### src/rtl/startline_pkg.sv
// Shared types and limits for the starting-line delay path.
// Optional abort support is selected by RANDOM_DELAY_ABORT_EN.
package startline_pkg;

    typedef enum logic [1:0] {
        S_IDLE  = 2'd0,
        S_LOAD  = 2'd1,
        S_COUNT = 2'd2,
        S_DONE  = 2'd3
    } ty_STATE_DELAY;

    // Smallest legal minimum delay; zero would make COUNT reach 0
    localparam int unsigned MIN_DELAY_LO  = 1;
    // Random span needs at least one PRBS bit
    localparam int unsigned RANGE_LOG2_LO = 1;

endpackage

### src/rtl/delay_downcounter.sv
// Loadable saturating down-counter with clear, load and tick enable.
// Priority is clear, then load, then decrement.
module delay_downcounter #(
    parameter int unsigned CNT_W = 11
) (
    input  logic             clk,
    input  logic             arst_n,
    input  logic             load,
    input  logic [CNT_W-1:0] load_val,
    input  logic             en,
    input  logic             clr,
    output logic [CNT_W-1:0] count,
    output logic             is_one
);

    // Counter register; never decrements below zero
    always_ff @(posedge clk or negedge arst_n) begin
        if (!arst_n) begin
            count <= '0;
        end else if (clr) begin
            count <= '0;
        end else if (load) begin
            count <= load_val;
        end else if (en && (count != '0)) begin
            count <= count - CNT_W'(1);
        end
    end

    assign is_one = (count == CNT_W'(1));

endmodule

### src/rtl/random_delay_timer.sv
// Pseudo-random start delay: latches PRBS, counts ms ticks, flags done.
// Define RANDOM_DELAY_ABORT_EN to add the i_abort false-start input.
module random_delay_timer
    import startline_pkg::*;
#(
    parameter int unsigned PRBS_W     = 16,
    parameter int unsigned MIN_DELAY  = 500,
    parameter int unsigned RANGE_LOG2 = 10
) (
    input  logic                                       i_clk,
    input  logic                                       i_arst_n,
    input  logic                                       i_tick,
    input  logic                                       i_startDelay,
    input  logic [PRBS_W-1:0]                          i_prbs,
`ifdef RANDOM_DELAY_ABORT_EN
    input  logic                                       i_abort,
`endif
    output logic                                       o_delayComplete,
    output logic                                       o_busy,
    output logic [$clog2(MIN_DELAY+2**RANGE_LOG2)-1:0] o_remaining
);

    localparam int unsigned CNT_W = $clog2(MIN_DELAY + 2**RANGE_LOG2);

    if (MIN_DELAY < MIN_DELAY_LO) begin : g_bad_min
        $error("random_delay_timer: MIN_DELAY must be >= 1");
    end
    if (RANGE_LOG2 < RANGE_LOG2_LO || RANGE_LOG2 > PRBS_W) begin : g_bad_rng
        $error("random_delay_timer: RANGE_LOG2 out of range");
    end

    ty_STATE_DELAY    state;
    logic             abort;
    logic             quit;
    logic             ctr_load;
    logic             ctr_en;
    logic             ctr_clr;
    logic             ctr_one;
    logic [CNT_W-1:0] load_val;

`ifdef RANDOM_DELAY_ABORT_EN
    assign abort = i_abort;
`else
    assign abort = 1'b0;
`endif

    // Withdrawal or false start both drop back to IDLE
    assign quit     = abort || !i_startDelay;
    assign load_val = CNT_W'(MIN_DELAY)
                    + CNT_W'(i_prbs[RANGE_LOG2-1:0]);

    // Counter control derived from the current state
    always_comb begin
        ctr_load = 1'b0;
        ctr_en   = 1'b0;
        ctr_clr  = 1'b0;
        unique case (state)
            S_LOAD: begin
                if (quit) ctr_clr  = 1'b1;
                else      ctr_load = 1'b1;
            end
            S_COUNT: begin
                if (quit)          ctr_clr = 1'b1;
                else if (i_tick) begin
                    if (ctr_one)   ctr_clr = 1'b1;
                    else           ctr_en  = 1'b1;
                end
            end
            S_DONE: begin
                if (abort) ctr_clr = 1'b1;
            end
            default: ;
        endcase
    end

    delay_downcounter #(
        .CNT_W (CNT_W)
    ) u_ctr (
        .clk      (i_clk),
        .arst_n   (i_arst_n),
        .load     (ctr_load),
        .load_val (load_val),
        .en       (ctr_en),
        .clr      (ctr_clr),
        .count    (o_remaining),
        .is_one   (ctr_one)
    );

    // State machine with registered busy/complete flags
    always_ff @(posedge i_clk or negedge i_arst_n) begin
        if (!i_arst_n) begin
            state           <= S_IDLE;
            o_busy          <= 1'b0;
            o_delayComplete <= 1'b0;
        end else begin
            unique case (state)
                S_IDLE: begin
                    if (i_startDelay) begin
                        state  <= S_LOAD;
                        o_busy <= 1'b1;
                    end
                end
                S_LOAD: begin
                    if (quit) begin
                        state  <= S_IDLE;
                        o_busy <= 1'b0;
                    end else begin
                        state  <= S_COUNT;
                    end
                end
                S_COUNT: begin
                    if (quit) begin
                        state  <= S_IDLE;
                        o_busy <= 1'b0;
                    end else if (i_tick && ctr_one) begin
                        state           <= S_DONE;
                        o_busy          <= 1'b0;
                        o_delayComplete <= 1'b1;
                    end
                end
                S_DONE: begin
                    if (quit) begin
                        state           <= S_IDLE;
                        o_delayComplete <= 1'b0;
                    end
                end
                default: begin
                    state           <= S_IDLE;
                    o_busy          <= 1'b0;
                    o_delayComplete <= 1'b0;
                end
            endcase
        end
    end

endmodule

### config.mk
export PLATFORM = ihp-sg13g2
export DESIGN_NAME = random_delay_timer
export DESIGN_NICKNAME = d
export VERILOG_FILES = /design/src/rtl/startline_pkg.sv /design/src/rtl/delay_downcounter.sv /design/src/rtl/random_delay_timer.sv
export SDC_FILE = /design/constraint.sdc
export NUM_CORES = 1
export LEC_CHECK = 0
export BUFFER_PORTS_ARGS = -buffer_cell sg13g2_buf_2
export CAP_MARGIN = 20
export CORE_MARGIN = 20
export CORE_UTILIZATION = 40
export DETAILED_ROUTE_END_ITERATION = 10
export GPL_TIMING_DRIVEN = 0
export HOLD_SLACK_MARGIN = 0.05
export PLACE_DENSITY = 0.68
export SLEW_MARGIN = 40
export SYNTH_ARGS = -nofsm -noshare
export SYNTH_HDL_FRONTEND = slang
export SYNTH_SLANG_ARGS = --single-unit
### constraint.sdc
create_clock -name i_clk -period 1.7 [get_ports i_clk]
set_clock_uncertainty 0.1 [all_clocks]
set_input_delay 0.34 -clock i_clk [delete_from_list [all_inputs] [get_ports i_clk]]
set_output_delay 0.34 -clock i_clk [all_outputs]
set_load 0.02 [all_outputs]
* Word-level counts from Yosys, hierarchy flattened
Cells that the tools add are included.
Word-level totals: register bits 15, word-level logic and storage cells 54, bits of input ports 20, output and inout bits 13
Cells by class: muxes and demuxes 28, reduce and logical (&&, ||, !) cells 10, eq/ne operators 10, add/subtract/negate cells 2
Operator list (number):
- two-way mux 11 bit | 3
- two-way mux 1 bit | 16
- adder 9 x 10 -> 11 bit, first input constant | 1
- equality test 11 x 1 -> 1 bit, second input constant | 1
- nonzero test 11 bit | 1
- subtractor 11 x 1 -> 11 bit, second input constant | 1
- two-way mux 2 bit | 5
- inequality test 2 bit, second input constant | 5
- one-hot mux 2 bit (4 select lines) | 1
- AND reduction 4 bit | 2
- nonzero test 3 bit | 2
- equality test 2 bit, second input constant | 2
- one-hot mux 1 bit (2 select lines) | 2
- inequality test 3 bit, second input constant | 1
- one-hot mux 1 bit (3 select lines) | 1
- AND reduction 3 bit | 1
- equality test 2 x 1 -> 1 bit, second input constant | 1
- logical AND 1 bit | 2
- logical NOT 2 bit | 1
- nonzero test 2 bit | 1

* Depth between registers and ports, before layout
Gate-level depths: netlist of run 1.
word-level depth 9, depth in mapped cells 6, depth with buffers taken out 5

* Cells and area by module
Synthesis of run 1 repeated with hierarchy kept, for this count alone.
Second synthesis, totals: cells, all modules 141, area, all modules 1934.1 µm²
By module, submodules not included:
- delay_downcounter | area an instance 1319.1 µm², cells each 95, instances 1, sequential area each 538.9 µm²
- random_delay_timer | area an instance 615.0 µm², cells each 46, instances 1, sequential area each 196.0 µm²

* Worst setup path before layout of run 1
No wires, ideal clock.
path type register -> register, from reg u_ctr.count[1], to reg u_ctr.count[4], arrival 1.018 ns, data required time 1.471 ns, path slack 0.453 ns, clock period less this slack 1.247 ns, cell stages (with the launch flop) 7, path buffers 1, library setup time 0.129 ns, cell sequence dfrbpq_1 > nor4_2 > and4_1 > a221oi_1 > buf_4 > a221oi_1 > a21oi_1
On the way: word-level cells in the longest chain between the ends 7, elaborated cells on any way between the ends 16
RTL lines:
- from (decl) | RTL line delay_downcounter.sv:12 | output logic [CNT_W-1:0] count,
- from (signal assigned) | RTL line delay_downcounter.sv:23 | count <= load_val;
- from (signal assigned) | RTL line delay_downcounter.sv:25 | count <= count - CNT_W'(1);
- parallel branches: the longest is 7 deep, another holds subtractor 11 x 1 -> 11 bit
Several ways; the timed one is not identified. The select of a mux whose other input is x is not followed. A chain may end at the register's enable or synchronous reset.

* Worst setup path after layout of run 1
from reg u_ctr.count[0], to reg u_ctr.count[9]
Same word-level chain as after synthesis.

==> results of run 1 <==
## power by group through the flow
stage / Combinational, mW / Sequential [mW] / Clock, mW
2_1_floorplan: 0.202 / 0.717 / 0
3_3_place_gp: 0.370 / 0.683 / 0
3_5_place_dp: 0.393 / 0.680 / 0
4_1_cts: 0.395 / 0.673 / 0.148
5_1_grt: 0.430 / 0.686 / 0.165
6_report: 0.391 / 0.673 / 0.141
## synthesized netlist by cell type
master / n / share of area [%]
a21o_1: 1 / 0.69
a21oi_1: 13 / 6.4
a221oi_1: 5 / 3.9
a22oi_1: 1 / 0.59
and2_1: 3 / 1.5
and3_1: 1 / 0.69
and3_2: 2 / 1.4
and4_1: 1 / 0.79
buf_1: 2 / 0.79
buf_2: 2 / 0.99
buf_4: 1 / 0.79
dfrbpq_1: 15 / 40
inv_1: 5 / 1.5
mux2_1: 1 / 0.99
nand2_1: 8 / 3.2
nand2b_1: 5 / 2.5
nand3_1: 11 / 5.4
nand3b_1: 2 / 1.4
nand4_1: 2 / 1.2
nor2_1: 11 / 4.3
nor2_2: 1 / 0.59
nor2b_1: 1 / 0.49
nor3_1: 5 / 2.5
nor4_1: 4 / 2.4
nor4_2: 3 / 3.5
o21ai_1: 7 / 3.4
or2_1: 1 / 0.49
or3_1: 1 / 0.69
or4_1: 1 / 0.79
xnor2_1: 4 / 3.2
xor2_1: 4 / 3.2
## routing by layer
metal   part of all wire (%)  up-vias  wire [µm]  global-route usage (%)
Metal4                   2.6        0        103                       0
Metal3                    40       18       1603                   7.383
Metal5                     0        -          0                       0
Metal1                     -      538          -                       -
Metal2                    57      443       2281                   14.68
## worst paths after layout
path,startpoint,end,slack (ns),depth (start not counted)
worst max-delay path,u_ctr.count[0]$_DFFE_PN0P_,u_ctr.count[9]$_DFFE_PN0P_,0.31,6
worst min-delay path,o_busy$_DFFE_PN0P_,o_busy$_DFFE_PN0P_,0.19,2
worst max register to register,u_ctr.count[0]$_DFFE_PN0P_,u_ctr.count[9]$_DFFE_PN0P_,0.31,6
worst min register to register,o_busy$_DFFE_PN0P_,o_busy$_DFFE_PN0P_,0.19,2
max in group asynchronous,i_arst_n,u_ctr.count[0]$_DFFE_PN0P_,1.00,2
min in group asynchronous,i_arst_n,u_ctr.count[2]$_DFFE_PN0P_,0.46,2
## state kept, by name, summed over array words and instances (netlist names)
name and cells:
state 2, o_delayComplete 1, u_ctr.count 11, o_busy 1
## worst max-delay path: stages (launching register included)
cell and delay (ns):
dfrbpq_1 0.19, buf_1 0.14, nor2_1 0.22, nand3_1 0.27, nor4_1 0.19, nor3_1 0.08
nor4_2 0.09
## layout make-up
class,instances,area (µm²)
fillers,280,2185
multi-input cells,99,1032
flip-flops and latches,15,734.8
repair buffers,31,272.2
plain buffers,5,47.17
clock buffers,5,45.36
inverters,5,27.22
clock inverters,1,5.443
## kinds of logic after synthesis
family / Yosys count / synth area share [%]
simple gates: 63 / 33.70
mux: 1 / 0.9852
xor+xnor: 8 / 6.306
buf+inv: 10 / 4.039
compound gates: 27 / 15.07
flops: 15 / 39.90
==> flow_metrics.tcl, run 1 <==
set metrics [dict create \
    comb_power_share_pct 32.4 \
    period_share_pct 81.96 \
    avgSynthCellArea_um2 14.85 \
    routed_wl_mm 3.988 \
    root_buffer "buf_2" \
    crit_path_end_kind "flip-flop" \
    routedWlPerCell_um 24.77 \
    dpl_worst_slack_ns 0.2539 \
    layout.cells.non_filler 161 \
    setup_viol 0 \
    ios 33 \
    max_freq_mhz 717.7 \
    antenna_found_initial 0 \
    htree_levels 2 \
    cts.reportedPaths.clkPinSlew_ns 0.06 \
    maxCapViolations 0 \
    ys_types 31 \
    die_w_um 107.9 \
    grt_usage_pct 5.284 \
    gp_congestion 0.5125 \
    layout.cell_area.non_filler_um2 2165 \
    placedCellCount 155 \
    switching_power_uw 378.9 \
    drc 0 \
    areaGrowthSynthToFinish_pct 17.54 \
    setup_slack_ns 0.3067 \
    slew_headroom_pct 87.16 \
    cts_buffers 5 \
    worstPathArrival_ns 1.35 \
    clk_latency_ns 0.18 \
    drv_fanout 0 \
    core-area_um2 4349 \
    swShare_pct 31.45 \
    first_pass_iters 4 \
    port_buffers 26 \
    fin_nets 182 \
    grt_pass1_wl_mm 6.508 \
    critPathMaxFanout 8 \
    post-cts-setup-buffers 0 \
    placed_cell_area_um2 2114 \
    p_int_uw 825.9 \
    ctsResizeCount 0 \
    ctsHoldBuffers 0 \
    tritoncts "done" \
    total_power_mw 1.205 \
    layout_common_cells "buf_2, dfrbpq_1, a21oi_1, nor2_1, nand3_1" \
    dpl.hpwl_mm 3.101 \
    tns_ns 0 \
    hold_viol 0 \
    start_util_pct 42.34 \
    yosysWarnings 1 \
    drive_gt1_share_pct 24.84 \
    overflow 0 \
    ys_seq_elements 15 \
    worst_hold_path_type "reg -> reg" \
    cp_data_required_time_ns 1.65 \
    clkPwrFrac_pct 11.7 \
    outcome "finished clean" \
    grt_max_degree 9 \
    vias 999 \
    syn_inst 124 \
    vias_per_cell 6.205 \
    ant_nets 0 \
    rows 17 \
    fin_util_pct 49.77 \
    start_kind "flip-flop" \
    synth.cell_area_um2 1842 \
    final_common_cell "buf_2" \
    period_minus_slack_ns 1.393 \
    die_height_um 107.9 \
    whs_ns 0.1898 \
    p_seq_share_pct 55.9 \
    tapCellCount 0 \
    vdd_drop_max_mv 5.992 \
    antenna_cells 0 \
    yosysSeqAreaShare_pct 39.90 \
    die_area_um2 11630 \
    max_slew.worst_pin.slew_ns 0.3221 \
    rsz0062_at_grt "no" \
    power.static_leakage_nw 141.7 \
    cts.sinks 15 \
    path_class "reg -> reg" \
    cts_buffer_depth 2 \
    power_density_nw_per_um2 556.7 \
    drtIter0Drc 47 \
    synth_nets 144 \
    first_global_vias 1015 \
    slew_violations 0 \
]
Power figures use the tool's default switching activity.
==> run 2: changes to the inputs <==
--- a/config.mk
+++ b/config.mk
@@ -12,7 +12,7 @@
 export DETAILED_ROUTE_END_ITERATION = 10
 export GPL_TIMING_DRIVEN = 0
 export HOLD_SLACK_MARGIN = 0.05
-export PLACE_DENSITY = 0.68
+export PLACE_DENSITY = 0.7
 export SLEW_MARGIN = 40
 export SYNTH_ARGS = -nofsm -noshare
 export SYNTH_HDL_FRONTEND = slang
==> constraint.sdc (replaced) <==
create_clock -name i_clk -period 1.17 [get_ports i_clk]
set_clock_uncertainty 0.1 [all_clocks]
set_input_delay 0.234 -clock i_clk [delete_from_list [all_inputs] [get_ports i_clk]]
set_output_delay 0.234 -clock i_clk [all_outputs]
set_load 0.02 [all_outputs]
==> flow_metrics.tcl, run 2 (synthesis results as in run 1) <==
set metrics [dict create \
    ios 33 \
    cts.sinks 15 \
    gp_congestion 0.5172 \
    layout_common_cells "buf_2, buf_1, nand3_1, a21oi_1, nor2_1" \
    largest_register "u_ctr.count" \
    grtUsagemetal4_pct 0 \
    power_density_nw_per_um2 803.2 \
    slew_headroom_pct 90.26 \
    tapCellCount 0 \
    layout.cell_area.non_filler_um2 2420 \
    worst_hold_path_type "in -> reg" \
    multi_input_area_um2 1081 \
    drive_gt1_share_pct 33.33 \
    setup_viol 12 \
    die_height_um 107.9 \
    drc 0 \
    max_slew.worst_pin.slew_ns 0.2442 \
    top_usage_layer "Metal2" \
    rsz0062_at_grt "yes" \
    whs_ns 0.1029 \
    die_w_um 107.9 \
    cp_data_required_time_ns 1.13 \
    port_buffers 26 \
    grt_usage_pct 5.664 \
    cts.reportedPaths.clkPinSlew_ns 0.05 \
    ant_nets 0 \
    largest_reg_flops 11 \
    grt.metal3_usage_pct 8.193 \
    max_freq_mhz 769.2 \
    drtIter0Drc 62 \
    violations "setup timing" \
    rows 17 \
    cts_buffer_depth 2 \
    htree_levels 2 \
    path_class "reg -> reg" \
    gr-usage-metal2_pct 15.37 \
    grt_max_degree 9 \
    ctsHoldBuffers 0 \
    crit_path_end_kind "flip-flop" \
    vias_per_cell 6.109 \
    die_area_um2 11630 \
    cts_buffers 5 \
    antenna_cells 0 \
    critPathMaxFanout 7 \
    period_share_pct 111.1 \
    hold_viol 0 \
    grt_pass1_wl_mm 6.955 \
    routed_wl_mm 4.471 \
    first_pass_iters 4 \
    placed_cell_area_um2 2125 \
    antenna_found_initial 0 \
    drv_fanout 0 \
    dpl_worst_slack_ns -0.2163 \
    power.static_leakage_nw 127.9 \
    final_common_cell "buf_2" \
    setup_slack_ns -0.1301 \
    worstPathArrival_ns 1.26 \
    total_power_mw 1.944 \
    dpl.hpwl_mm 3.102 \
    vias 1118 \
    root_buffer "buf_2" \
    areaGrowthSynthToFinish_pct 31.43 \
    maxCapViolations 0 \
    start_kind "flip-flop" \
    start_util_pct 42.34 \
    slew_violations 0 \
    overflow 0 \
    regArea_um2 747.5 \
    outcome "complete, but fails checks" \
    tritoncts "done" \
    period_minus_slack_ns 1.300 \
    fin_nets 202 \
    first_global_vias 1110 \
    core-area_um2 4349 \
    fillers 272 \
    reg.largest.list "u_ctr.count (11), state (2)" \
    clk_latency_ns 0.19 \
    vdd_drop_max_mv 6.288 \
    routedWlPerCell_um 24.43 \
]
## run 2: cell types whose count changed in the layout (fill, tap and decap cells not counted), moves of 2 or more
cell	change
nor4_1	-2
dfrbpq_2	+7
a21oi_2	+3
nor2_1	-2
nor4_2	+2
a21oi_1	-3
nor2_2	+2
dfrbpq_1	-7
buf_1	+18
buf_4	+2
## run 2: critical path, stage by stage, from the launching register on
cell and delay (ns):
dfrbpq_2 0.21, nor4_2 0.20, buf_1 0.12, and3_2 0.18
nor2_2 0.10, buf_4 0.09, o21ai_1 0.09, nand3_1 0.08
## run 2: timing repair
item	CTS	global route
setup buffers	18	3
gates resized for setup	9	5
endpoints found under the hold margin	0	0
pin swaps	17	7
gates cloned	0	0
setup endpoints to repair	12	14
## run 2: final timing paths
kind / from / endpoint / slack, ns / depth (start not counted)
setup / recovery: u_ctr.count[9]$_DFFE_PN0P_ / u_ctr.count[8]$_DFFE_PN0P_ / -0.13 / 7
hold / removal: i_prbs[0] / u_ctr.count[0]$_DFFE_PN0P_ / 0.10 / 3
setup reg to reg: u_ctr.count[9]$_DFFE_PN0P_ / u_ctr.count[8]$_DFFE_PN0P_ / -0.13 / 7
hold reg to reg: o_busy$_DFFE_PN0P_ / o_busy$_DFFE_PN0P_ / 0.19 / 2
max in group asynchronous: i_arst_n / u_ctr.count[4]$_DFFE_PN0P_ / 0.55 / 2
min in group asynchronous: i_arst_n / u_ctr.count[9]$_DFFE_PN0P_ / 0.36 / 2
## run 2: metrics by stage
step	util, %	std cells	TNS, ns
finish	55.65	183	-1.020
global route	55.65	183	-2.050
CTS	54.57	180	-0.9464
detailed placement	48.85	155	-1.647
global placement	48.02	150	-0.8717
floorplan	-	124	-0.02968
## run 2: where the power goes
group	switching [mW]	internal [mW]
logic	0.415	0.332
registers	0.0835	0.886
clock network	0.121	0.106
## run 2: metal layers
layer	vias up	wire, µm
Metal5	-	0
Metal4	0	110
Metal3	23	1840
Metal2	520	2520
Metal1	575	-
## run 2: area by class of cell
| type | count | share of cell area [%] |
|---|---|---|
| timing repair buffer | 52 | 18.97 |
| sequential | 15 | 30.88 |
| inverter | 5 | 1.199 |
| buffer | 4 | 1.574 |
| multi-input combinational | 99 | 44.68 |
| clock buffer | 7 | 2.474 |
| clock inverter | 1 | 0.2249 |
==> run 3: changes to the inputs <==
--- a/config.mk
+++ b/config.mk
@@ -13,6 +13,7 @@
 export GPL_TIMING_DRIVEN = 0
 export HOLD_SLACK_MARGIN = 0.05
 export PLACE_DENSITY = 0.7
+export SKIP_LAST_GASP = 1
 export SLEW_MARGIN = 40
 export SYNTH_ARGS = -nofsm -noshare
 export SYNTH_HDL_FRONTEND = slang
==> flow_metrics.tcl, run 3 (synthesis results as in run 1) <==
set metrics [dict create \
    outcome "complete, but fails checks" \
    violations "setup timing" \
    worstPathArrival_ns 1.26 \
    drive_gt1_share_pct 32.24 \
    clk_latency_ns 0.19 \
    ios 33 \
    max_slew.worst_pin.slew_ns 0.2406 \
    drc 0 \
    path_delay_family "simple AND/OR/NAND/NOR gates" \
    crit_path_end_kind "flip-flop" \
    port_buffers 26 \
    critPathMaxStageDelay_ns 0.21 \
    overflow 0 \
    slew_violations 0 \
    start_kind "flip-flop" \
    fin_nets 202 \
    tritoncts "done" \
    ant_nets 0 \
    power.static_leakage_nw 128.6 \
    cp_data_required_time_ns 1.13 \
    die_height_um 107.9 \
    path_class "reg -> reg" \
    path_cells "nor4_2, buf_1, and3_2, nor2_2, buf_4, o21ai_1, nand3_1" \
    routedWlPerCell_um 24.08 \
    htree_levels 2 \
    cts.sinks 15 \
    maxCapViolations 0 \
    tapCellCount 0 \
    first_global_vias 1111 \
    placedCellCount 155 \
    grt_max_degree 9 \
    period_share_pct 111.1 \
    cts_buffers 5 \
    areaGrowthSynthToFinish_pct 31.03 \
    final_common_cell "buf_2" \
    vias_per_cell 6.038 \
    rsz0062_at_grt "yes" \
    layout.cells.non_filler 183 \
    grt_pass1_wl_mm 6.969 \
    drtIter0Drc 52 \
    fillers 271 \
    dpl.hpwl_mm 3.102 \
    power_density_nw_per_um2 804.5 \
    routed_wl_mm 4.406 \
    crit_buf_inv 2 \
    r2r_setup_slack_ns -0.13 \
    hold_viol 0 \
    slew_headroom_pct 90.40 \
    reg.largest.list "u_ctr.count (11), state (2)" \
    start_util_pct 42.34 \
    die_w_um 107.9 \
    crit_slowest_cell "dfrbpq_2" \
    period_minus_slack_ns 1.300 \
    vdd_drop_max_mv 26.89 \
    setup_viol 12 \
    first_pass_iters 4 \
    max_freq_mhz 769.4 \
    gp_congestion 0.5172 \
    largest_reg_flops 11 \
    root_buffer "buf_2" \
    die_area_um2 11630 \
    dpl_worst_slack_ns -0.2163 \
    layout_common_cells "buf_2, buf_1, nand3_1, a21oi_1, nor2_1" \
    largest_register "u_ctr.count" \
    cts.reportedPaths.clkPinSlew_ns 0.05 \
    vias 1105 \
    ctsHoldBuffers 0 \
    setup_slack_ns -0.1297 \
    antenna_cells 0 \
    drv_fanout 0 \
    rows 17 \
    cts_buffer_depth 2 \
    core-area_um2 4349 \
    worst_hold_path_type "in -> reg" \
    antenna_found_initial 0 \
    grt_usage_pct 5.664 \
    critPathMaxFanout 7 \
]
-- run 3: cell count changes in the layout (fill, tap and decap cells not counted) --
cell,change
a21oi_1,+1
inv_1,+1
a21oi_2,-1
inv_2,-1
-- run 3: metrics by stage --
stage | hold slack (ns) | total power [mW] | utilization [%] | TNS (ns) | cell area (µm²)
after global placement | 0.1756 | 1.543 | 48.02 | -0.8717 | 2088
after CTS | 0.09020 | 1.915 | 54.48 | -1.044 | 2370
after global routing | 0.07067 | 2.058 | 55.49 | -2.043 | 2413
after detailed placement | 0.1798 | 1.568 | 48.85 | -1.647 | 2125
final | 0.1013 | 1.941 | 55.49 | -1.022 | 2413
after floorplan | 0.2071 | 1.349 | - | -0.02968 | 1853
-- run 3: worst paths after layout --
kind                                             from                         end  cells past startpoint
max                        u_ctr.count[9]$_DFFE_PN0P_  u_ctr.count[8]$_DFFE_PN0P_                      7
max reg2reg                u_ctr.count[9]$_DFFE_PN0P_  u_ctr.count[8]$_DFFE_PN0P_                      7
min reg2reg                        o_busy$_DFFE_PN0P_          o_busy$_DFFE_PN0P_                      2
min                                         i_prbs[0]  u_ctr.count[0]$_DFFE_PN0P_                      3
min in group asynchronous                    i_arst_n  u_ctr.count[9]$_DFFE_PN0P_                      2
max in group asynchronous                    i_arst_n  u_ctr.count[4]$_DFFE_PN0P_                      2
-- run 3: area by class of cell --
| class | count | area [µm²] | share of cell area [%] |
|---|---|---|---|
| inverter | 5 | 27.22 | 1.128 |
| sequential | 15 | 747.5 | 30.98 |
| buffer | 4 | 38.10 | 1.579 |
| timing repair buffer | 52 | 459.0 | 19.02 |
| clock buffer | 7 | 59.88 | 2.481 |
| multi-input combinational | 99 | 1076 | 44.59 |
| clock inverter | 1 | 5.443 | 0.2256 |
-- run 3: metal layers --
metal,up-vias,track usage (%),wire [µm]
Metal1,575,-,-
Metal2,513,15.29,2473
Metal3,17,8.258,1841
Metal4,0,0,91
Metal5,-,0,0
-- run 3: power by group --
part | internal, mW | switching (mW)
Combinational | 0.332 | 0.413
Clock | 0.106 | 0.120
Sequential | 0.886 | 0.0844
-- run 3: repair_timing --
item | CTS | global route
pin swaps | 16 | 8
gates resized for setup | 8 | 4
setup endpoints to repair | 12 | 14
setup buffers | 18 | 3
-- run 3: worst min-delay path, delay by kind of cell --
family | cells | cell delay, ns
simple gates | 1 | 0.03
compound gates | 1 | 0.04
buf+inv | 1 | 0.06
